Note: the PDK is modified. The flow below ran on ASAP7 with modified .lib files, in which the cells' delays, pin capacitances and power were randomly rescaled. The results are therefore not those of the original ASAP7. The other PDK files (.lef, .gds, wire RC) are unchanged.

===== src/rtl/nap_timer_ctrl.sv =====
// Nap timer controller: owns the six-digit BCD HH:MM:SS register and sequences set/normalize/run/alarm.
// Latency: every output is registered and updates on the edge that samples the input strobe.
// Backpressure: none; strobes arriving while busy (NORM) are dropped, never queued.
module nap_timer_ctrl #(
  parameter int ALARM_TICKS = 10
) (
  input  logic       clock,
  input  logic       reset,
  input  logic [9:0] keypad,
  input  logic       sharp,
  input  logic       star,
  input  logic       tick,
  output logic [3:0] hour10,
  output logic [3:0] hour1,
  output logic [3:0] minute10,
  output logic [3:0] minute1,
  output logic [3:0] second10,
  output logic [3:0] second1,
  output logic [2:0] state,
  output logic       busy,
  output logic       alarm
);

  localparam logic [2:0] S_IDLE  = 3'd0;
  localparam logic [2:0] S_SET   = 3'd1;
  localparam logic [2:0] S_NORM  = 3'd2;
  localparam logic [2:0] S_RUN   = 3'd3;
  localparam logic [2:0] S_PAUSE = 3'd4;
  localparam logic [2:0] S_ALARM = 3'd5;

  localparam logic [7:0] ALARM_LIMIT = 8'(ALARM_TICKS);

  logic [2:0] state_q, state_d;
  logic       busy_q, busy_d;
  logic       alarm_q, alarm_d;
  logic [7:0] cnt_q, cnt_d;
  logic [3:0] h10_q, h1_q, m10_q, m1_q, s10_q, s1_q;
  logic [3:0] h10_d, h1_d, m10_d, m1_d, s10_d, s1_d;

  // Keypad decode results
  logic       key_vld;
  logic [3:0] key_idx;
  logic       key_add;

  // Decrement-by-one-second results
  logic [3:0] dh10, dh1, dm10, dm1, ds10, ds1;
  logic       bor1, bor2, bor3, bor4, bor5;
  logic       dec_zero;

  // One normalizer step results
  logic [3:0] nh10, nh1, nm10, nm1, ns10, ns1;
  logic       norm_done;

  logic       time_zero;
  logic [7:0] cnt_inc;

  assign time_zero = (h10_q == 4'd0) && (h1_q == 4'd0) && (m10_q == 4'd0) &&
                     (m1_q == 4'd0) && (s10_q == 4'd0) && (s1_q == 4'd0);
  assign cnt_inc   = cnt_q + 8'd1;
  assign key_add   = key_vld && ((key_idx == 4'd1) || (key_idx == 4'd2) || (key_idx == 4'd3));

  // A key counts only when exactly one keypad bit is set; report its index
  always_comb begin
    key_vld = (keypad != 10'd0) && ((keypad & (keypad - 10'd1)) == 10'd0);
    key_idx = 4'd0;
    for (int i = 0; i < 10; i++) begin
      if (keypad[i]) key_idx = 4'(i);
    end
  end

  // Subtract one second with a full BCD borrow chain (caller guarantees time != 0)
  always_comb begin
    bor1 = (s1_q == 4'd0);
    ds1  = bor1 ? 4'd9 : s1_q - 4'd1;
    bor2 = bor1 && (s10_q == 4'd0);
    ds10 = bor1 ? ((s10_q == 4'd0) ? 4'd5 : s10_q - 4'd1) : s10_q;
    bor3 = bor2 && (m1_q == 4'd0);
    dm1  = bor2 ? ((m1_q == 4'd0) ? 4'd9 : m1_q - 4'd1) : m1_q;
    bor4 = bor3 && (m10_q == 4'd0);
    dm10 = bor3 ? ((m10_q == 4'd0) ? 4'd5 : m10_q - 4'd1) : m10_q;
    bor5 = bor4 && (h1_q == 4'd0);
    dh1  = bor4 ? ((h1_q == 4'd0) ? 4'd9 : h1_q - 4'd1) : h1_q;
    dh10 = bor5 ? ((h10_q == 4'd0) ? 4'd9 : h10_q - 4'd1) : h10_q;
    dec_zero = (dh10 == 4'd0) && (dh1 == 4'd0) && (dm10 == 4'd0) &&
               (dm1 == 4'd0) && (ds10 == 4'd0) && (ds1 == 4'd0);
  end

  // Fix the lowest out-of-range digit; done once the fixed value is fully in range
  always_comb begin
    nh10 = h10_q;
    nh1  = h1_q;
    nm10 = m10_q;
    nm1  = m1_q;
    ns10 = s10_q;
    ns1  = s1_q;
    if (s1_q > 4'd9) begin
      ns1  = s1_q - 4'd10;
      ns10 = s10_q + 4'd1;
    end else if (s10_q > 4'd5) begin
      ns10 = s10_q - 4'd6;
      nm1  = m1_q + 4'd1;
    end else if (m1_q > 4'd9) begin
      nm1  = m1_q - 4'd10;
      nm10 = m10_q + 4'd1;
    end else if (m10_q > 4'd5) begin
      nm10 = m10_q - 4'd6;
      nh1  = h1_q + 4'd1;
    end else if (h1_q > 4'd9) begin
      nh1  = h1_q - 4'd10;
      nh10 = h10_q + 4'd1;
    end else if (h10_q > 4'd9) begin
      // Hour tens overflow: clamp to the largest displayable time
      nh10 = 4'd9;
      nh1  = 4'd9;
      nm10 = 4'd5;
      nm1  = 4'd9;
      ns10 = 4'd5;
      ns1  = 4'd9;
    end
    norm_done = (nh10 <= 4'd9) && (nh1 <= 4'd9) && (nm10 <= 4'd5) &&
                (nm1 <= 4'd9) && (ns10 <= 4'd5) && (ns1 <= 4'd9);
  end

  // State register
  always_ff @(posedge clock or posedge reset) begin
    if (reset) state_q <= S_IDLE;
    else       state_q <= state_d;
  end

  // Next-state selection, priority star > sharp > keypad > tick
  always_comb begin
    state_d = state_q;
    case (state_q)
      S_IDLE:  if (star) state_d = S_SET;
      S_SET: begin
        if (star)         state_d = S_IDLE;
        else if (sharp) begin
          if (!time_zero) state_d = S_RUN;
        end
        else if (key_add) state_d = S_NORM;
      end
      S_NORM:  if (norm_done) state_d = S_SET;
      S_RUN: begin
        if (star)                  state_d = S_IDLE;
        else if (sharp)            state_d = S_PAUSE;
        else if (tick && dec_zero) state_d = S_ALARM;
      end
      S_PAUSE: begin
        if (star)       state_d = S_IDLE;
        else if (sharp) state_d = S_RUN;
      end
      S_ALARM: begin
        if (star || sharp || key_vld)            state_d = S_IDLE;
        else if (tick && (cnt_inc == ALARM_LIMIT)) state_d = S_IDLE;
      end
      default: state_d = S_IDLE;
    endcase
  end

  // Status flags follow the upcoming state so they line up with the state output
  always_comb begin
    busy_d  = (state_d == S_NORM);
    alarm_d = (state_d == S_ALARM);
  end

  // Status flag registers
  always_ff @(posedge clock or posedge reset) begin
    if (reset) begin
      busy_q  <= 1'b0;
      alarm_q <= 1'b0;
    end else begin
      busy_q  <= busy_d;
      alarm_q <= alarm_d;
    end
  end

  // Time register and alarm counter updates for the current state and inputs
  always_comb begin
    logic clr;
    clr   = 1'b0;
    h10_d = h10_q;
    h1_d  = h1_q;
    m10_d = m10_q;
    m1_d  = m1_q;
    s10_d = s10_q;
    s1_d  = s1_q;
    cnt_d = cnt_q;
    case (state_q)
      S_IDLE: clr = 1'b1;
      S_SET: begin
        if (star) clr = 1'b1;
        else if (!sharp && key_vld) begin
          case (key_idx)
            4'd0:    clr   = 1'b1;
            4'd1:    s1_d  = s1_q + 4'd5;
            4'd2:    s10_d = s10_q + 4'd3;
            4'd3:    m1_d  = m1_q + 4'd1;
            default: ;
          endcase
        end
      end
      S_NORM: begin
        h10_d = nh10;
        h1_d  = nh1;
        m10_d = nm10;
        m1_d  = nm1;
        s10_d = ns10;
        s1_d  = ns1;
      end
      S_RUN: begin
        if (star) clr = 1'b1;
        else if (!sharp && tick) begin
          h10_d = dh10;
          h1_d  = dh1;
          m10_d = dm10;
          m1_d  = dm1;
          s10_d = ds10;
          s1_d  = ds1;
          if (dec_zero) cnt_d = 8'd0;
        end
      end
      S_PAUSE: if (star) clr = 1'b1;
      S_ALARM: if (!(star || sharp || key_vld) && tick) cnt_d = cnt_inc;
      default: clr = 1'b1;
    endcase
    if (clr) begin
      h10_d = 4'd0;
      h1_d  = 4'd0;
      m10_d = 4'd0;
      m1_d  = 4'd0;
      s10_d = 4'd0;
      s1_d  = 4'd0;
    end
  end

  // Time register and alarm counter storage
  always_ff @(posedge clock or posedge reset) begin
    if (reset) begin
      h10_q <= 4'd0;
      h1_q  <= 4'd0;
      m10_q <= 4'd0;
      m1_q  <= 4'd0;
      s10_q <= 4'd0;
      s1_q  <= 4'd0;
      cnt_q <= 8'd0;
    end else begin
      h10_q <= h10_d;
      h1_q  <= h1_d;
      m10_q <= m10_d;
      m1_q  <= m1_d;
      s10_q <= s10_d;
      s1_q  <= s1_d;
      cnt_q <= cnt_d;
    end
  end

  assign hour10   = h10_q;
  assign hour1    = h1_q;
  assign minute10 = m10_q;
  assign minute1  = m1_q;
  assign second10 = s10_q;
  assign second1  = s1_q;
  assign state    = state_q;
  assign busy     = busy_q;
  assign alarm    = alarm_q;

endmodule

===== config.mk =====
export PLATFORM = asap7
export DESIGN_NAME = nap_timer_ctrl
export DESIGN_NICKNAME = d
export VERILOG_FILES = /design/src/rtl/nap_timer_ctrl.sv
export SDC_FILE = /design/constraint.sdc
export NUM_CORES = 1
export LEC_CHECK = 0
export BUFFER_PORTS_ARGS = -buffer_cell BUFx2_ASAP7_75t_R
export CAP_MARGIN = 40
export CORE_MARGIN = 1.2
export CORE_UTILIZATION = 61
export CORNER = TC
export DETAILED_ROUTE_END_ITERATION = 6
export PLACE_DENSITY_LB_ADDON = 0.12
export SLEW_MARGIN = 0
export SYNTH_ARGS = -nofsm -noshare
export SYNTH_HDL_FRONTEND = slang
export SYNTH_SLANG_ARGS = --single-unit
export TC_NLDM_LIB_FILES = /design/modified/asap7sc7p5t_AO_RVT_TT_nldm_211120.lib /design/modified/asap7sc7p5t_INVBUF_RVT_TT_nldm_220122.lib /design/modified/asap7sc7p5t_OA_RVT_TT_nldm_211120.lib /design/modified/asap7sc7p5t_SIMPLE_RVT_TT_nldm_211120.lib /design/modified/asap7sc7p5t_SEQ_RVT_TT_nldm_220123.lib

===== constraint.sdc =====
# times in ps, capacitances in fF
create_clock -name clock -period 570 [get_ports clock]
set_clock_uncertainty 20 [all_clocks]
set_input_delay 85.5 -clock clock [delete_from_list [all_inputs] [get_ports clock]]
set_output_delay 85.5 -clock clock [all_outputs]
set_load 10 [all_outputs]

===== asap7_excerpts/config.mk =====
# From asap7/config.mk (excerpt)
# The design's config.mk overrides what is set with ?=.
export DONT_USE_CELLS          = *x1p*_ASAP7* *xp*_ASAP7*
export DONT_USE_CELLS          += SDF* ICG*
export IO_PLACER_H             ?= M4
export IO_PLACER_V             ?= M5
export MIN_ROUTING_LAYER       ?= M2
export MIN_CLK_ROUTING_LAYER   ?= M4
export MAX_ROUTING_LAYER       ?= M7

===== asap7_excerpts/tech.lef =====
# From asap7/lef/asap7_tech_1x_201209.lef (excerpt)
LAYER M2
  TYPE ROUTING ;
  DIRECTION HORIZONTAL ;
  WIDTH 0.018 ;
  PITCH 0.045 0.036 ;
END M2
LAYER M3
  TYPE ROUTING ;
  DIRECTION VERTICAL ;
  PITCH 0.036 ;
  WIDTH 0.018 ;
END M3
LAYER M4
  TYPE ROUTING ;
  DIRECTION HORIZONTAL ;
  PITCH 0.048 ;
  WIDTH 0.024 ;
END M4
LAYER M5
  TYPE ROUTING ;
  DIRECTION VERTICAL ;
  PITCH 0.048 ;
  WIDTH 0.024 ;
END M5
LAYER M6
  TYPE ROUTING ;
  DIRECTION HORIZONTAL ;
  PITCH 0.064 ;
  WIDTH 0.032 ;
END M6
LAYER M7
  TYPE ROUTING ;
  DIRECTION VERTICAL ;
  PITCH 0.064 ;
  WIDTH 0.032 ;
  TYPE ROUTING ;
  DIRECTION VERTICAL ;
END M7
# From asap7/lef/asap7sc7p5t_28_R_1x_220121a.lef (excerpt)
SITE asap7sc7p5t
  CLASS CORE ;
  SIZE 0.054 BY 0.270 ;
END asap7sc7p5t

===== asap7_excerpts/setRC.tcl =====
# From asap7/setRC.tcl (excerpt)
# Resistance in kohm and capacitance in fF, per um of wire. Final timing uses extracted values instead.
set_layer_rc -layer M2 -resistance 4.62311E-02 -capacitance 1.84542E-01
set_layer_rc -layer M3 -resistance 3.63251E-02 -capacitance 1.53955E-01
set_layer_rc -layer M4 -resistance 2.03083E-02 -capacitance 1.89434E-01
set_layer_rc -layer M5 -resistance 1.93005E-02 -capacitance 1.71593E-01
set_layer_rc -layer M6 -resistance 1.18619E-02 -capacitance 1.76146E-01
set_layer_rc -layer M7 -resistance 1.25311E-02 -capacitance 1.47030E-01
set_wire_rc -signal -resistance 3.23151E-02 -capacitance 1.73323E-01
set_wire_rc -clock -resistance 5.13971E-02 -capacitance 1.44549E-01

===== asap7_excerpts/modified/cells.lib =====
/* modified .lib: these are not the original PDK's values */
/* Excerpt of the modified library that the flow read. It holds, for a selection of cell families,
   the type with the most instances after synthesis of run 1. Some cells of the worst setup path
   after synthesis of run 1 are included. Some of that path's arcs have their delay table, with only
   the index points near the path's slews and loads. Where several tables fit an arc's edges, the
   slowest sets its delay; tables that set no delay on this path are left out. The other tables are
   samples, cut to their first index points. All files have the units and conditions of the first.
   Other cells, attributes and tables are omitted. */
/* /design/modified/asap7sc7p5t_AO_RVT_TT_nldm_211120.lib (modified) */
library (asap7sc7p5t_AO_RVT_TT_nldm_211120) {
  delay_model : table_lookup;
  capacitive_load_unit (1,ff);
  leakage_power_unit : "1pW";
  time_unit : "1ps";
  voltage_unit : "1V";
  nom_voltage : 0.7;
  lu_table_template (delay_template_7x7_x1) {
    variable_1 : input_net_transition;
    variable_2 : total_output_net_capacitance;
  }
  power_lut_template (power_template_7x7_x1) {
    variable_1 : input_transition_time;
    variable_2 : total_output_net_capacitance;
  }
  cell (AO21x1_ASAP7_75t_R) {
    area : 0.08748;
    leakage_power () {
      value : 158.946;
    }
    pin (Y) {
      direction : output;
      function : "(A1 * A2) + (B)";
      timing () {
        related_pin : "B";
        timing_sense : positive_unate;
        timing_type : combinational;
        when : "(!A1 * A2)";
        cell_rise (delay_template_7x7_x1) {
          index_1 ("40, 80");
          index_2 ("0.72, 1.44");
          values ( \
            "20.5929, 23.4588", \
            "25.7171, 28.6543" \
          );
        }
      }
      internal_power () {
        related_pin : "B";
        when : "(!A1 * !A2)";
        rise_power (power_template_7x7_x1) {
          index_1 ("5, 10, 20");
          index_2 ("0.72, 1.44, 2.88");
          values ( \
            "0.14049, 0.146125, 0.150739", \
            "0.134708, 0.140024, 0.144807", \
            "0.129042, 0.133523, 0.139559" \
          );
        }
      }
    }
    pin (A1) {
      direction : input;
      capacitance : 0.761754;
      rise_capacitance : 0.761754;
      fall_capacitance : 0.750046;
    }
    pin (A2) {
      direction : input;
      capacitance : 0.780927;
      rise_capacitance : 0.780927;
      fall_capacitance : 0.780366;
    }
    pin (B) {
      direction : input;
      capacitance : 0.78191;
      rise_capacitance : 0.773379;
      fall_capacitance : 0.78191;
    }
  }
  cell (AO32x1_ASAP7_75t_R) {
    area : 0.11664;
    pin (Y) {
      direction : output;
      function : "(A1 * A2 * A3) + (B1 * B2)";
      timing () {
        related_pin : "B1";
        timing_sense : positive_unate;
        timing_type : combinational;
        when : "(A1 * A2 * !A3 * B2)";
        cell_rise (delay_template_7x7_x1) {
          index_1 ("5, 10");
          index_2 ("0.72, 1.44");
          values ( \
            "20.7616, 24.3642", \
            "22.2017, 25.8029" \
          );
        }
      }
    }
    pin (A1) {
      direction : input;
      capacitance : 0.688287;
      rise_capacitance : 0.68296;
      fall_capacitance : 0.688287;
    }
    pin (A2) {
      direction : input;
      capacitance : 0.571115;
      rise_capacitance : 0.571115;
      fall_capacitance : 0.566059;
    }
    pin (A3) {
      direction : input;
      capacitance : 0.637498;
      rise_capacitance : 0.637498;
      fall_capacitance : 0.63164;
    }
    pin (B1) {
      direction : input;
      capacitance : 0.60698;
      rise_capacitance : 0.60698;
      fall_capacitance : 0.606961;
    }
    pin (B2) {
      direction : input;
      capacitance : 0.549552;
      rise_capacitance : 0.549552;
      fall_capacitance : 0.541799;
    }
  }
  cell (AOI21x1_ASAP7_75t_R) {
    area : 0.11664;
    pin (Y) {
      direction : output;
      function : "(!A1 * !B) + (!A2 * !B)";
      timing () {
        related_pin : "B";
        timing_sense : negative_unate;
        timing_type : combinational;
        when : "(A1 * !A2)";
        cell_rise (delay_template_7x7_x1) {
          index_1 ("10, 20, 40");
          index_2 ("2.88, 5.76, 11.52");
          values ( \
            "18.5747, 28.7801, 49.1026", \
            "21.448, 31.6868, 52.0631", \
            "27.3791, 37.77, 58.011" \
          );
        }
      }
    }
    pin (A1) {
      direction : input;
      capacitance : 1.52415;
      rise_capacitance : 1.5054;
      fall_capacitance : 1.52415;
    }
    pin (A2) {
      direction : input;
      capacitance : 1.31971;
      rise_capacitance : 1.31971;
      fall_capacitance : 1.31858;
    }
    pin (B) {
      direction : input;
      capacitance : 1.55409;
      rise_capacitance : 1.55409;
      fall_capacitance : 1.55139;
    }
  }
}
/* /design/modified/asap7sc7p5t_INVBUF_RVT_TT_nldm_220122.lib (modified) */
library (asap7sc7p5t_INVBUF_RVT_TT_nldm_211120) {
  lu_table_template (delay_template_7x7_x1) {
    variable_1 : input_net_transition;
    variable_2 : total_output_net_capacitance;
  }
  power_lut_template (power_template_7x7_x1) {
    variable_1 : input_transition_time;
    variable_2 : total_output_net_capacitance;
  }
  cell (BUFx2_ASAP7_75t_R) {
    area : 0.0729;
    leakage_power () {
      value : 106.412;
    }
    pin (Y) {
      direction : output;
      function : "A";
      timing () {
        related_pin : "A";
        timing_sense : positive_unate;
        timing_type : combinational;
        cell_rise (delay_template_7x7_x1) {
          index_1 ("5, 10");
          index_2 ("1.44, 2.88");
          values ( \
            "16.9677, 20.2898", \
            "18.7488, 22.0011" \
          );
        }
      }
      internal_power () {
        related_pin : "A";
        rise_power (power_template_7x7_x1) {
          index_1 ("5, 10");
          index_2 ("1.44, 2.88, 5.76");
          values ( \
            "0.15989, 0.167536, 0.17444", \
            "0.156536, 0.163547, 0.171367" \
          );
        }
      }
    }
    pin (A) {
      direction : input;
      capacitance : 0.502222;
      rise_capacitance : 0.502222;
      fall_capacitance : 0.502176;
    }
  }
  cell (INVx1_ASAP7_75t_R) {
    area : 0.04374;
    leakage_power () {
      value : 53.7167;
    }
    pin (Y) {
      direction : output;
      function : "!A";
      timing () {
        related_pin : "A";
        timing_sense : negative_unate;
        timing_type : combinational;
        cell_rise (delay_template_7x7_x1) {
          index_1 ("5, 10, 20");
          index_2 ("0.72, 1.44");
          values ( \
            "6.90715, 9.84125", \
            "8.69936, 11.6159", \
            "11.5932, 15.2686" \
          );
        }
      }
    }
    pin (A) {
      direction : input;
      capacitance : 0.8617;
      rise_capacitance : 0.8617;
      fall_capacitance : 0.861309;
    }
  }
}
/* /design/modified/asap7sc7p5t_OA_RVT_TT_nldm_211120.lib (modified) */
library (asap7sc7p5t_OA_RVT_TT_nldm_211120) {
  lu_table_template (delay_template_7x7_x1) {
    variable_1 : input_net_transition;
    variable_2 : total_output_net_capacitance;
  }
  cell (OA21x2_ASAP7_75t_R) {
    area : 0.10206;
    leakage_power () {
      value : 120.919;
    }
    pin (Y) {
      direction : output;
      function : "(A1 * B) + (A2 * B)";
      timing () {
        related_pin : "A1";
        timing_sense : positive_unate;
        timing_type : combinational;
        cell_rise (delay_template_7x7_x1) {
          index_1 ("5, 10");
          index_2 ("1.44, 2.88, 5.76");
          values ( \
            "19.1418, 22.4886, 28.2975", \
            "20.522, 23.8665, 29.6682" \
          );
        }
      }
    }
    pin (A1) {
      direction : input;
      capacitance : 0.54359;
      rise_capacitance : 0.536202;
      fall_capacitance : 0.54359;
    }
    pin (A2) {
      direction : input;
      capacitance : 0.573193;
      rise_capacitance : 0.572246;
      fall_capacitance : 0.573193;
    }
    pin (B) {
      direction : input;
      capacitance : 0.561201;
      rise_capacitance : 0.561201;
      fall_capacitance : 0.553809;
    }
  }
}
/* /design/modified/asap7sc7p5t_SIMPLE_RVT_TT_nldm_211120.lib (modified) */
library (asap7sc7p5t_SIMPLE_RVT_TT_nldm_211120) {
  lu_table_template (delay_template_7x7_x1) {
    variable_1 : input_net_transition;
    variable_2 : total_output_net_capacitance;
  }
  cell (AND3x1_ASAP7_75t_R) {
    area : 0.08748;
    leakage_power () {
      value : 103.783;
    }
    pin (Y) {
      direction : output;
      function : "(A * B * C)";
      timing () {
        related_pin : "C";
        timing_sense : positive_unate;
        timing_type : combinational;
        cell_fall (delay_template_7x7_x1) {
          index_1 ("20, 40");
          index_2 ("1.44, 2.88, 5.76, 11.52");
          values ( \
            "27.8108, 33.7379, 45.1152, 67.6115", \
            "34.5298, 40.6081, 52.0226, 74.5466" \
          );
        }
      }
    }
    pin (A) {
      direction : input;
      capacitance : 0.748989;
      rise_capacitance : 0.74816;
      fall_capacitance : 0.748989;
    }
    pin (B) {
      direction : input;
      capacitance : 0.702329;
      rise_capacitance : 0.702329;
      fall_capacitance : 0.687198;
    }
    pin (C) {
      direction : input;
      capacitance : 0.701408;
      rise_capacitance : 0.701408;
      fall_capacitance : 0.684882;
    }
  }
  cell (MAJx2_ASAP7_75t_R) {
    area : 0.13122;
    leakage_power () {
      value : 178.943;
    }
    pin (Y) {
      direction : output;
      function : "(A * B) + (A * C) + (B * C)";
      timing () {
        related_pin : "C";
        timing_sense : positive_unate;
        timing_type : combinational;
        when : "(!A * B)";
        cell_fall (delay_template_7x7_x1) {
          index_1 ("40, 80");
          index_2 ("1.44, 2.88");
          values ( \
            "56.7056, 62.1653", \
            "68.7473, 74.4599" \
          );
        }
      }
    }
    pin (A) {
      direction : input;
      capacitance : 0.537856;
      rise_capacitance : 0.537529;
      fall_capacitance : 0.537856;
    }
    pin (B) {
      direction : input;
      capacitance : 1.01494;
      rise_capacitance : 1.00689;
      fall_capacitance : 1.01494;
    }
    pin (C) {
      direction : input;
      capacitance : 0.863109;
      rise_capacitance : 0.863109;
      fall_capacitance : 0.86236;
    }
  }
  cell (NAND2x1_ASAP7_75t_R) {
    area : 0.08748;
    leakage_power () {
      value : 134.116;
    }
    pin (Y) {
      direction : output;
      function : "(!A) + (!B)";
      timing () {
        related_pin : "A";
        timing_sense : negative_unate;
        timing_type : combinational;
        cell_rise (delay_template_7x7_x1) {
          index_1 ("5, 10, 20");
          index_2 ("0.72, 1.44");
          values ( \
            "10.7922, 13.875", \
            "12.5762, 15.7602", \
            "16.3807, 19.5047" \
          );
        }
      }
    }
    pin (A) {
      direction : input;
      capacitance : 0.980281;
      rise_capacitance : 0.980281;
      fall_capacitance : 0.944431;
    }
    pin (B) {
      direction : input;
      capacitance : 0.980428;
      rise_capacitance : 0.978955;
      fall_capacitance : 0.980428;
    }
  }
  cell (NOR2x1_ASAP7_75t_R) {
    area : 0.08748;
    leakage_power () {
      value : 123.094;
    }
    pin (Y) {
      direction : output;
      function : "(!A * !B)";
      timing () {
        related_pin : "A";
        timing_sense : negative_unate;
        timing_type : combinational;
        cell_rise (delay_template_7x7_x1) {
          index_1 ("5, 10");
          index_2 ("0.72, 1.44");
          values ( \
            "9.97086, 12.985", \
            "11.5862, 14.6242" \
          );
        }
      }
    }
    pin (A) {
      direction : input;
      capacitance : 0.911238;
      rise_capacitance : 0.877006;
      fall_capacitance : 0.911238;
    }
    pin (B) {
      direction : input;
      capacitance : 0.925634;
      rise_capacitance : 0.925634;
      fall_capacitance : 0.923386;
    }
  }
  cell (OR3x1_ASAP7_75t_R) {
    area : 0.08748;
    leakage_power () {
      value : 101.75;
    }
    pin (Y) {
      direction : output;
      function : "(A) + (B) + (C)";
    }
    pin (A) {
      direction : input;
      capacitance : 0.609254;
      rise_capacitance : 0.609254;
      fall_capacitance : 0.607094;
    }
    pin (B) {
      direction : input;
      capacitance : 0.569654;
      rise_capacitance : 0.557995;
      fall_capacitance : 0.569654;
    }
    pin (C) {
      direction : input;
      capacitance : 0.569948;
      rise_capacitance : 0.557202;
      fall_capacitance : 0.569948;
    }
  }
  cell (OR5x1_ASAP7_75t_R) {
    area : 0.11664;
    pin (Y) {
      direction : output;
      function : "(A) + (B) + (C) + (D) + (E)";
      timing () {
        related_pin : "E";
        timing_sense : positive_unate;
        timing_type : combinational;
        cell_fall (delay_template_7x7_x1) {
          index_1 ("5, 10, 20");
          index_2 ("0.72, 1.44, 2.88, 5.76, 11.52");
          values ( \
            "64.0538, 70.48, 80.694, 97.4242, 126.357", \
            "65.6074, 71.9819, 82.255, 98.9793, 127.902", \
            "68.2649, 74.6467, 84.9113, 101.633, 130.582" \
          );
        }
      }
    }
    pin (A) {
      direction : input;
      capacitance : 0.532161;
      rise_capacitance : 0.532161;
      fall_capacitance : 0.530756;
    }
    pin (B) {
      direction : input;
      capacitance : 0.483757;
      rise_capacitance : 0.471901;
      fall_capacitance : 0.483757;
    }
    pin (C) {
      direction : input;
      capacitance : 0.482046;
      rise_capacitance : 0.46985;
      fall_capacitance : 0.482046;
    }
    pin (D) {
      direction : input;
      capacitance : 0.482695;
      rise_capacitance : 0.470752;
      fall_capacitance : 0.482695;
    }
    pin (E) {
      direction : input;
      capacitance : 0.521122;
      rise_capacitance : 0.508314;
      fall_capacitance : 0.521122;
    }
  }
  cell (TIEHIx1_ASAP7_75t_R) {
    area : 0.04374;
    leakage_power () {
      value : 0.657625;
    }
    pin (H) {
      direction : output;
      function : "1";
    }
  }
  cell (XNOR2x2_ASAP7_75t_R) {
    area : 0.16038;
    leakage_power () {
      value : 274.383;
    }
    pin (Y) {
      direction : output;
      function : "(A * B) + (!A * !B)";
      timing () {
        related_pin : "A";
        timing_sense : positive_unate;
        timing_type : combinational;
        when : "B";
        cell_rise (delay_template_7x7_x1) {
          index_1 ("5, 10");
          index_2 ("1.44, 2.88");
          values ( \
            "28.1536, 32.9049", \
            "29.638, 34.3887" \
          );
        }
      }
    }
    pin (A) {
      direction : input;
      capacitance : 1.13801;
      rise_capacitance : 1.13302;
      fall_capacitance : 1.13801;
    }
    pin (B) {
      direction : input;
      capacitance : 1.10021;
      rise_capacitance : 1.10021;
      fall_capacitance : 0.977851;
    }
  }
}
/* /design/modified/asap7sc7p5t_SEQ_RVT_TT_nldm_220123.lib (modified) */
library (asap7sc7p5t_SEQ_RVT_TT_nldm_220123) {
  lu_table_template (delay_template_7x7) {
    variable_1 : input_net_transition;
    variable_2 : total_output_net_capacitance;
  }
  power_lut_template (passive_power_template_7x1) {
    variable_1 : input_transition_time;
  }
  cell (DFFASRHQNx1_ASAP7_75t_R) {
    area : 0.37908;
    leakage_power () {
      value : 277.013;
    }
    pin (QN) {
      direction : output;
      function : "IQN";
      timing () {
        related_pin : "CLK";
        timing_sense : non_unate;
        timing_type : rising_edge;
        cell_rise (delay_template_7x7) {
          index_1 ("5, 10");
          index_2 ("0.72, 1.44, 2.88");
          values ( \
            "43.0802, 47.437, 54.6013", \
            "44.529, 48.8843, 56.0535" \
          );
        }
      }
    }
    pin (CLK) {
      direction : input;
      capacitance : 0.555479;
      rise_capacitance : 0.555479;
      fall_capacitance : 0.553315;
      internal_power () {
        when : "(!D * !RESETN * !SETN * !QN)";
        rise_power (passive_power_template_7x1) {
          index_1 ("5, 10");
          values ( \
            "0.293715, 0.290519" \
          );
        }
      }
    }
    pin (D) {
      direction : input;
      capacitance : 0.674015;
      rise_capacitance : 0.674015;
      fall_capacitance : 0.670506;
    }
    pin (RESETN) {
      direction : input;
      capacitance : 0.887748;
      rise_capacitance : 0.887748;
      fall_capacitance : 0.884789;
    }
    pin (SETN) {
      direction : input;
      capacitance : 1.29534;
      rise_capacitance : 1.29269;
      fall_capacitance : 1.29534;
    }
    ff (IQN,IQNN) {
      clear : "!SETN";
      clocked_on : "CLK";
      next_state : "!D";
      preset : "!RESETN";
    }
  }
}

# results with the modified .lib
=== Word-level counts from Yosys, hierarchy flattened ===
Index checks and enable logic that the tools add are counted.

* Flip-flop bits (word level): 37
* Latch bits: 0
* Bits in writable memories: 0
* Bits in read-only memories: 0
* Input port bits: 15
* Output and inout bits: 29
* Word-level logic and storage cells: 236
* Memories kept: 0

* $add $sub $neg: 20
* $mul: 0
* Div/mod/pow operators: 0
* $lt $le $gt $ge: 12
* Equality and inequality tests: 22
* Shift operators: 0
* Muxes and demuxes: 113
* Bitwise operators: 1
* Reductions and logical operators: 58

{| class="wikitable"
|+ Operators with widths
! kind !! count
|-
| $mux W4 || 82
|-
| $logic_not A4 Y1 || 13
|-
| $mux W3 || 13
|-
| $pmux W4 S3 || 3
|-
| $mux W8 || 4
|-
| $logic_and A1 B1 Y1 || 26
|-
| $pmux W4 S2 || 3
|-
| $sub A4 B1 Y4 const B || 6
|-
| $ne A3 B3 Y1 const B || 7
|-
| $add A4 B1 Y4 const B || 5
|-
| $pmux W3 S6 || 1
|-
| $reduce_and A6 Y1 || 3
|-
| $gt A4 B4 Y1 const B || 4
|-
| $le A4 B4 Y1 const B || 4
|-
| $pmux W8 S2 || 1
|-
| $sub A4 B4 Y4 const B || 3
|-
| $and A10 B10 Y10 || 1
|-
| $logic_not A10 Y1 || 1
|-
| $reduce_bool A10 Y1 || 1
|-
| $sub A10 B1 Y10 const B || 1
|-
| $eq A3 B2 Y1 const B || 3
|-
| $eq A3 B3 Y1 const B || 3
|-
| $add A8 B1 Y8 const B || 1
|-
| $eq A4 B2 Y1 const B || 2
|-
| other kinds (20) || 35
|}

=== Longest topological paths before layout ===
Gate-level depths: netlist of run 1.

* Depth after elaboration: 18
* Depth in mapped cells: 10

=== Worst setup path before layout of run 1 ===
No wires, ideal clock.

* Path kind: input-to-reg
* Start: in keypad[0]
* End: reg cnt_q[1]
* Setup time: 17.9 ps
* Data arrival time: 464.9 ps
* Path slack: 67.3 ps
* Stages: 8
* Buffers on the path: 0
* Cells stage by stage: OR5x1 > MAJx2 > OR5x1 > AND3x1 > AND2x4 > AOI21x1 > AO21x1 > AO32x1

* Word-level cells in the longest chain between the ends: 9
* Elaborated cells between the ends (all ways): 10
* Classes of those cells: add/sub: 1; eq/ne: 1; bitwise: 1; reduce/logical: 7

{| class="wikitable"
|+ RTL lines
! what !! line !! text
|-
| from (decl) || 9 || <nowiki>input logic [9:0] keypad,</nowiki>
|-
| $sub A10 B1 Y10 || 64 || <nowiki>key_vld = (keypad != 10'd0) && ((keypad & (keypad - 10'd1)) == 10'd0);</nowiki>
|-
| $and A10 B10 Y10 || 64 ||
|-
| $logic_not A10 Y1 || 64 ||
|-
| $logic_and A1 B1 Y1 (*) || 64 ||
|-
| $logic_or A1 B1 Y1 (*) || 223 || <nowiki>S_ALARM: if (!(star || sharp || key_vld) && tick) cnt_d = cnt_inc;</nowiki>
|-
| $logic_not A1 Y1 (*) || 223 ||
|-
| $logic_and A1 B1 Y1 (*) || 223 ||
|-
| $ne A2 B2 Y1 (no line) (*) || -- ||
|-
| $reduce_and A5 Y1 (no line) (*) || -- ||
|-
| to (signal assigned) || 253 || <nowiki>cnt_q <= cnt_d;</nowiki>
|-
| to (decl) || 36 || <nowiki>logic [7:0] cnt_q, cnt_d;</nowiki>
|}

Mark *: on every way between the ends. The rest lies on a longest branch, timed or not.
A chain may end at the register's enable or synchronous reset.

=== Worst setup path after layout of run 1 ===
* Start: in keypad[3]
* End: reg cnt_q[1]

The elaborated chain is that of the path after synthesis.

=== Use of the excerpt's cells after synthesis of run 1 ===
{| class="wikitable"
|+ Instances and area
! cell type !! count !! area (µm²)
|-
| AO21x1 || 69 || 6.036
|-
| INVx1 || 45 || 1.968
|-
| BUFx2 || 43 || 3.135
|-
| DFFASRHQNx1 || 37 || 14.026
|-
| NAND2x1 || 32 || 2.799
|-
| AND3x1 || 28 || 2.449
|-
| OR3x1 || 27 || 2.362
|-
| OA21x2 || 26 || 2.654
|-
| NOR2x1 || 24 || 2.100
|-
| AO32x1 || 19 || 2.216
|-
| AOI21x1 || 19 || 2.216
|-
| XNOR2x2 || 12 || 1.925
|-
| OR5x1 || 3 || 0.350
|-
| MAJx2 || 2 || 0.262
|-
| TIEHIx1 || 1 || 0.044
|-
| other types (19) || 145 || 16.505
|-
| all cells || 532 || 61.046
|}

=== Worst setup path after synthesis of run 1, arc by arc ===
No wires, ideal clock.

* Path kind: input-to-reg
* Input arrival: 85.5 ps

{| class="wikitable"
|+ Arcs
! cell type !! arc !! transitions !! input transition (ps) !! fanout !! load (fF) !! arc delay (ps)
|-
| OR5x1 || E to Y || fall to fall || 0.0 || 3 || 3.03 || 80.0
|-
| MAJx2 || C to Y || fall to fall || 45.8 || 1 || 0.52 || 54.9
|-
| OR5x1 || E to Y || fall to fall || 14.3 || 3 || 2.34 || 79.6
|-
| AND3x1 || C to Y || fall to fall || 39.3 || 6 || 5.18 || 49.5
|-
| AND2x4 || B to Y || fall to fall || 45.0 || 8 || 6.68 || 42.0
|-
| AOI21x1 || B to Y || fall to rise || 20.2 || 8 || 5.32 || 30.2
|-
| AO21x1 || B to Y || rise to rise || 48.7 || 1 || 0.61 || 21.3
|-
| AO32x1 || B1 to Y || rise to rise || 9.8 || 1 || 0.67 || 21.9
|}

* Data arrival time: 464.9 ps
* Data required time: 532.1 ps
* Path slack: 67.3 ps

# results with the modified .lib
==> flow_summary.json, run 1 <==
{
  "final_cell_area_um2": 66.3,
  "grt_max_degree": 38,
  "dieHeight_um": 12.4,
  "initial_utilization_pct": 63.2,
  "final.min_clock_period_ps": 493,
  "slew_violations": 0,
  "m4_length_um": 186,
  "synth.yosys.seq_area_share_pct": 23.0,
  "tightest_slew_ps": 191,
  "syn_inst": 532,
  "diodes": 0,
  "endpoint_kind": "register",
  "ant_nets": 0,
  "final.setup.tns_ps": 0,
  "fillers": 542,
  "row_count": 36,
  "dp_hpwl_um": 1070,
  "ys_types": 34,
  "min_period_over_period_pct": 86.5,
  "numCtsBuffers": 5,
  "cts_sinks": 37,
  "vias_per_cell": 8.34,
  "post-route-drc-count": 0,
  "hold_path_depth": 2,
  "drt-initial-drc-count": 152,
  "ir_drop_v": 0.00243,
  "reg2reg_from": "second1[3]",
  "hold_viol_final": 0,
  "required_ps": 593,
  "routed-wl-m3_um": 715,
  "hold_class": "in -> reg",
  "clk_transition_reported_paths_ps": 47,
  "overflow": 0,
  "grt.total_usage_pct": 11.2,
  "finalNetCount": 597,
  "crit_path_start": "keypad[3]",
  "fin_ws_ps": 76.8,
  "cap_violations": 0,
  "slew_headroom_pct": 40.2,
  "worstPathArrival_ps": 516,
  "port_buffers": 43,
  "cts_resized": 0,
  "status": "finished, final reports clean",
  "hold_buffers": 0,
  "vias": 5461,
  "cts_setup_buffers": 0,
  "h-tree-depth": 2,
  "regToRegEndpoint": "alarm",
  "final_util_pct": 68.7,
  "synth_warnings": 1,
  "dp_cells": 647,
  "place.gp.congestion": 0.639,
  "syn_area_um2": 61.0,
  "drive_gt1_share_pct": 29.2,
  "clock.fmax_mhz": 2030,
  "firstDrtPassIters": 4,
  "yosys_register_bits": 37,
  "p_leak_nw": 59.4,
  "postSynthAreaPerCell_um2": 0.115,
  "r2r_slack_ps": 81,
  "clock_tree.root_cell": "BUFx2",
  "dieArea_um2": 154,
  "instances_no_fill": 655,
  "wl_m2_um": 510,
  "cts_buffer_depth": 2,
  "crit_type": "in -> reg",
  "drt_wl_total_um": 1440,
  "syn2layout_area_growth_pct": 8.62,
  "rsz0062_at_grt": "no",
  "finalSetupViolCount": 0,
  "grt_pass1_wl_um": 2290,
  "start_kind": "input pin",
  "cts_tree": "built",
  "crit_path_end": "cnt_q[1]",
  "core_um2": 96.6,
  "post_drt_wl_per_cell_um": 2.20,
  "die_w_um": 12.4,
  "place_area_um2": 65.3,
  "multi_input_area_um2": 41.9,
  "grt_pass1_vias": 4695,
  "cp_max_fo": 8,
  "p_per_area_mw_per_mm2": 9820,
  "place_ws_ps": 19.5,
  "ios": 44,
  "clk_latency_ps": 58,
  "rr_worst_depth": 8,
  "regArea_um2": 14.0
}
logic make-up after synthesis:
| family | share of synthesized area [%] |
|---|---|
| and+or+nand+nor | 29.4 |
| AOI/OAI and AO/OA | 35.1 |
| buffers and inverters | 8.36 |
| DFF | 23.0 |
| xor gates and xnor gates | 3.68 |
| adders and majority gates | 0.430 |
| other | 0.0717 |
routing by layer:
metal  part of all wire [%]  GRT usage [%]  vias to the layer above
M1                        -              -                     2002
M2                       35           27.0                     2976
M3                       50           22.9                      450
M4                       13           2.62                       33
M5                      1.9           1.81                        0
M6                        0              0                        0
M7                        0              0                        -
synth_stat cells:
library cell | instances | area (µm²)
OR5x1 | 3 | 0.350
AND4x1 | 22 | 2.25
OA31x2 | 1 | 0.219
AO22x1 | 2 | 0.262
AND2x4 | 1 | 0.146
TIEHIx1 | 1 | 0.0437
OR3x1 | 27 | 2.36
INVx1 | 45 | 1.97
OAI21x1 | 18 | 2.10
OA21x2 | 26 | 2.65
AOI211x1 | 2 | 0.350
AO31x2 | 1 | 0.233
OR2x2 | 19 | 1.66
OA22x2 | 1 | 0.146
AO32x1 | 19 | 2.22
DFFASRHQNx1 | 37 | 14.0
NOR2x1 | 24 | 2.10
AND2x2 | 25 | 2.19
AOI21x1 | 19 | 2.22
AO222x2 | 4 | 0.700
BUFx2 | 43 | 3.13
OAI22x1 | 8 | 1.17
AND5x1 | 4 | 0.467
NAND2x1 | 32 | 2.80
AO221x1 | 7 | 1.02
XOR2x2 | 2 | 0.321
OA211x2 | 16 | 1.87
AND3x1 | 28 | 2.45
MAJx2 | 2 | 0.262
AO21x1 | 69 | 6.04
XNOR2x2 | 12 | 1.92
NOR3x1 | 1 | 0.160
OR4x1 | 10 | 1.02
AO211x2 | 1 | 0.233
critical path: stages:
cell and delay, ps:
BUFx2 22, OR5x1 85, MAJx2 57, OR5x1 84, AND3x1 53, AND2x4 45
AOI21x1 35, AO21x1 23, AO32x1 23
per-stage QoR:
stage | hold WS, ps | power (W)
CTS | 38.5 | 0.000645
detailed placement | 48.7 | 0.000587
global placement | 48.3 | 0.000582
global route | 37.4 | 0.000670
floorplan | 46.0 | 0.000540
finish | 38.7 | 0.000651
registers in the layout, summed over array words and instances (netlist names):
signal and cells:
state 3, busy 1, minute10 4, second10 4, cnt_q 8, hour10 4, minute1 4, hour1 4
alarm 1, second1 4
cells in the final DEF (no fill, tap or decap), types with 19 or more instances in the layout:
cell type	netlist	routed
AO32x1	19	19
TIEHIx1	1	37
NAND2x1	32	32
INVx1	45	44
AND4x1	22	22
DFFASRHQNx1	37	37
OR3x1	27	27
AO21x1	69	69
BUFx2	43	48
NOR2x1	24	24
AOI21x1	19	19
AND2x2	25	25
OA21x2	26	26
OR2x2	19	19
AND3x1	28	28
cell type report:
cell class	instances	area share, %
tie cells	37	2.44
inverters	45	2.99
clock inverters	2	0.242
repair buffers	50	5.65
flip-flops and latches	37	21.2
well taps	72	3.17
multi-input cells	406	63.1
clock buffers	6	1.21
worst min-delay path by stage:
stage | from | to
detailed placement | minute10[2] | minute10[2]
floorplan | cnt_q[6] | cnt_q[6]
CTS | tick | cnt_q[1]
finish | tick | cnt_q[1]
global placement | minute10[2] | minute10[2]
global route | tick | cnt_q[1]
power breakdown:
group          internal, W  switching (W)  leakage [nW]
Combinational     0.000181       0.000271          52.9
Clock            0.0000263      0.0000343          1.01
Sequential       0.0000884      0.0000497          5.49
No activity file was read; power rests on OpenSTA's default activity.
==> inputs of run 2 (changes only) <==
--- a/config.mk
+++ b/config.mk
@@ -11,7 +11,7 @@
 export CORE_UTILIZATION = 61
 export CORNER = TC
 export DETAILED_ROUTE_END_ITERATION = 6
-export PLACE_DENSITY_LB_ADDON = 0.12
+export PLACE_DENSITY = 0.87
 export SLEW_MARGIN = 0
 export SYNTH_ARGS = -nofsm -noshare
 export SYNTH_HDL_FRONTEND = slang
# results with the modified .lib
==> run 2 against run 1 <==
Net effect: critical endpoint unchanged; die area is the same; final cell count fell by 0.15%; critical path type unchanged; setup slack got worse by 0.24 ps; sequential power hardly changed; via count fell by 1.4%; flip-flop and latch count did not move; global-route usage grew 0.15 points.
==> flow_summary.json, run 2 (same netlist as run 1, synthesis figures left out) <==
{
  "status": "finished, final reports clean",
  "top_register": "cnt_q",
  "final.setup.tns_ps": 0,
  "cts_sinks": 37,
  "reg2reg_from": "second1[3]",
  "endpoint_kind": "register",
  "mostFrequentLayoutCells": "AO21x1 (69), BUFx2 (48), INVx1 (44)",
  "vias": 5385,
  "grt.total_usage_pct": 11.4,
  "cap_violations": 0,
  "grt_pass1_vias": 4781,
  "hp-start": "tick",
  "h-tree-depth": 2,
  "row_count": 36,
  "overflow": 0,
  "routed-wl-m3_um": 720,
  "top_layer": "M5",
  "syn2layout_area_growth_pct": 9.03,
  "largest_reg_flops": 8,
  "die_w_um": 12.4,
  "wl_m2_um": 454,
  "crit_path_end": "cnt_q[1]",
  "drive_gt1_share_pct": 29.0,
  "layout_commonest_cell": "AO21x1",
  "drt-initial-drc-count": 224,
  "dp_cells": 646,
  "dp_hpwl_um": 1070,
  "r2r_slack_ps": 87,
  "final.min_clock_period_ps": 493,
  "cts_tree": "built",
  "hold_class": "in -> reg",
  "core_um2": 96.6,
  "required_ps": 591,
  "port_buffers": 43,
  "initial_utilization_pct": 63.2,
  "cp_max_fo": 8,
  "vias_per_cell": 8.23,
  "ant_nets": 0,
  "p_per_area_mw_per_mm2": 9960,
  "slew_violations": 0,
  "grt_max_degree": 38,
  "clk_latency_ps": 57,
  "dieArea_um2": 154,
  "firstDrtPassIters": 4,
  "start_kind": "input pin",
  "clock_tree.root_cell": "BUFx2",
  "slew_headroom_pct": 39.0,
  "numCtsBuffers": 5,
  "rsz0062_at_grt": "no",
  "grt_pass1_wl_um": 2320,
  "diodes": 0,
  "total_power_w": 0.000663,
  "ios": 44,
  "cts_setup_buffers": 0,
  "finalSetupViolCount": 0,
  "regToRegEndpoint": "alarm",
  "dieHeight_um": 12.4,
  "post-route-drc-count": 0,
  "instances_no_fill": 654,
  "rr_worst_depth": 8,
  "crit_path_start": "keypad[3]",
  "whs_ps": 41.4,
  "worstPathArrival_ps": 514,
  "drt_wl_total_um": 1430,
  "hold_buffers": 0,
  "cts_buffer_depth": 2,
  "tightest_slew_ps": 195,
  "clk_transition_reported_paths_ps": 43,
  "m4_length_um": 223,
  "post_drt_wl_per_cell_um": 2.19,
  "crit_type": "in -> reg",
  "finalNetCount": 596,
  "clock.fmax_mhz": 2030,
  "cts_resized": 0,
  "hold_viol_final": 0,
  "p_leak_nw": 59.7,
  "ir_drop_v": 0.00316,
  "place.gp.congestion": 0.614,
  "min_period_over_period_pct": 86.6
}
==> run 2: cell count changes in the layout (fill, tap and decap cells not counted) <==
cell,previous run,this run
BUFx3,7,6
BUFx24,1,2
INVx4,1,0
INVx3,1,0
INVx2,1,2
==> run 2: worst min path at each step <==
stage | endpoint | cells after the start
detailed placement | cnt_q[6] | 2
finish | cnt_q[1] | 2
CTS | cnt_q[1] | 2
global placement | minute10[2] | 1
global route | cnt_q[1] | 2
floorplan | cnt_q[6] | 2
==> run 2: cell type report <==
class                   count  area, µm²
repair buffers             49       3.66
clock buffers               7       1.24
multi-input cells         406       41.9
flip-flops and latches     37       14.0
well taps                  72       2.10
clock inverters             1     0.0583
tie cells                  37       1.62
fillers                   516       30.0
inverters                  45       1.98
==> run 2: layer usage <==
metal,vias up,global-route usage [%]
M1,2000,-
M2,2842,26.7
M3,506,23.6
M4,37,2.78
M5,0,2.05
M6,0,0
M7,-,0
==> run 2: per-stage QoR <==
stage	instance area (µm²)	setup WS, ps	util, %
floorplan	62.6	67.3	-
detailed placement	65.3	19.5	67.6
finish	66.6	76.6	68.9
global placement	65.3	29.1	67.6
global route	66.6	70.2	68.9
CTS	66.6	81.0	68.9
==> run 2: power by group <==
part | switching (W) | leakage, nW | internal (W)
Sequential | 0.0000515 | 5.49 | 0.0000885
Combinational | 0.000270 | 52.8 | 0.000179
Clock | 0.0000328 | 1.44 | 0.0000407
==> run 2: critical path, cell delays in order <==
cell and delay [ps]:
BUFx2 22, OR5x1 85, MAJx2 57, OR5x1 81
AND3x1 53, AND2x4 45, AOI21x1 36, AO21x1 23
AO32x1 23
==> inputs of run 3 (changes only) <==
--- a/config.mk
+++ b/config.mk
@@ -12,6 +12,7 @@
 export CORNER = TC
 export DETAILED_ROUTE_END_ITERATION = 6
 export PLACE_DENSITY = 0.87
+export RECOVER_POWER = 100
 export SLEW_MARGIN = 0
 export SYNTH_ARGS = -nofsm -noshare
 export SYNTH_HDL_FRONTEND = slang
# results with the modified .lib
==> run 3 against run 2 <==
Net effect: the run now ends with slew limit unresolved; hold slack worse by 2.7 ps; maximum frequency down 1.8%; total power down 0.20%; utilization down 0.12 points; global-route usage unchanged; final area down 0.18%; routed wire length about the same; setup slack worse by 9.0 ps; non-clock buffer count unchanged; first-iteration DRC count down 5.4%; critical path type unchanged.
==> flow_summary.json, run 3 (same netlist as run 1, synthesis figures left out) <==
{
  "finalNetCount": 596,
  "firstDrtPassIters": 4,
  "m4_length_um": 222,
  "row_count": 36,
  "cts_tree": "built",
  "overflow": 0,
  "rsz0062_at_grt": "no",
  "routed-wl-m3_um": 720,
  "clock_tree.root_cell": "BUFx2",
  "required_ps": 592,
  "drt-initial-drc-count": 212,
  "largest_reg_flops": 8,
  "hp-start": "tick",
  "dp_hpwl_um": 1070,
  "endpoint_kind": "register",
  "place.gp.congestion": 0.614,
  "dieArea_um2": 154,
  "ir_drop_v": 0.00316,
  "cp_slowest_cell": "OR5x1",
  "initial_utilization_pct": 63.2,
  "p_leak_nw": 59.5,
  "cts_sinks": 37,
  "ios": 44,
  "top_register": "cnt_q",
  "dieHeight_um": 12.4,
  "grt_max_degree": 38,
  "cpPeakStageDelay_ps": 85,
  "crit_family": "simple AND/OR/NAND/NOR gates",
  "drive_gt1_share_pct": 28.9,
  "drt_wl_total_um": 1430,
  "cts_resized": 0,
  "crit_top_cell": "OR5x1",
  "grt.total_usage_pct": 11.4,
  "mostFrequentLayoutCells": "AO21x1 (69), BUFx2 (51), INVx1 (45)",
  "numCtsBuffers": 5,
  "vias_per_cell": 8.27,
  "p_per_area_mw_per_mm2": 9950,
  "syn2layout_area_growth_pct": 8.84,
  "clk_latency_ps": 57,
  "slew_violations": 38,
  "port_buffers": 43,
  "path_cells": "BUFx2, OR5x1, MAJx2, OR5x1, AND3x1, AND2x2, AOI21x1, AO21x1, AO32x1",
  "reg2reg_from": "second1[3]",
  "violations": "slew limit",
  "hold_class": "in -> reg",
  "cap_violations": 0,
  "final.min_clock_period_ps": 502,
  "cts_buffer_depth": 2,
  "final.setup.tns_ps": 0,
  "hold_viol_final": 0,
  "path_buf_inv": 1,
  "instances_no_fill": 654,
  "post_drt_wl_per_cell_um": 2.19,
  "post-route-drc-count": 0,
  "cts_setup_buffers": 0,
  "diodes": 0,
  "cp_max_fo": 8,
  "wl_m2_um": 453,
  "clock.fmax_mhz": 1990,
  "status": "complete, but fails checks",
  "tightest_slew_ps": 379,
  "h-tree-depth": 2,
  "min_period_over_period_pct": 88.1,
  "hold_buffers": 0,
  "die_w_um": 12.4,
  "core_um2": 96.6,
  "worstPathArrival_ps": 524,
  "grt_pass1_vias": 4781,
  "layout_commonest_cell": "AO21x1",
  "clk_transition_reported_paths_ps": 44,
  "dp_cells": 646,
  "vias": 5411,
  "ant_nets": 0,
  "crit_type": "in -> reg",
  "crit_path_start": "keypad[3]",
  "slew_headroom_pct": -18.3,
  "start_kind": "input pin",
  "grt_pass1_wl_um": 2320,
  "finalSetupViolCount": 0
}
run 3: cell count changes in the layout (fill, tap and decap cells not counted):
cell    before  now
INVx1       44   45
BUFx3        6    3
AND2x2      25   26
BUFx2       48   51
INVx2        2    1
AND2x4       1    0
run 3: routing by layer:
metal	share of wire, %	GRT usage, %
M2	32	26.7
M6	0.070	0
M5	2.3	2.05
M7	0	0
M3	50	23.6
M4	16	2.78
run 3: path summary, 6_finish.rpt:
check / end / cells past startpoint / slack (ps)
max: cnt_q[1] / 9 / 68
max in group asynchronous: second1[2] / 2 / 362
min reg2reg: cnt_q[6] / 2 / 48
min: cnt_q[1] / 2 / 39
max reg2reg: alarm / 8 / 88
min in group asynchronous: hour10[1] / 2 / 112
run 3: area by class of cell:
type | instances | area, µm²
Multi-Input combinational cell | 406 | 41.8
Timing Repair Buffer | 49 | 3.62
Sequential cell | 37 | 14.0
Clock buffer | 7 | 1.24
Inverter | 45 | 1.97
Fill cell | 518 | 30.1
Clock inverter | 1 | 0.0583
Tap cell | 72 | 2.10
Tie cell | 37 | 1.62
run 3: power breakdown:
group          leakage, nW  internal [W]  switching [W]  total [W]
Combinational         52.5      0.000178       0.000269   0.000448
Sequential            5.49     0.0000885      0.0000514   0.000140
Clock                 1.44     0.0000407      0.0000329  0.0000736
Total                 59.5      0.000308       0.000353   0.000661
run 3: through the flow:
stage          cell area (µm²)  setup WS [ps]  hold WS [ps]  util (%)  power (W)
5_1_grt                   66.4           59.4          36.1      68.8   0.000680
6_report                  66.4           67.6          38.7      68.8   0.000661
4_1_cts                   66.6           81.0          39.4      68.9   0.000657
3_5_place_dp              65.3           19.5          48.9      67.6   0.000584
2_1_floorplan             62.6           67.3          46.0         -   0.000540
3_3_place_gp              65.3           29.1          48.2      67.6   0.000578
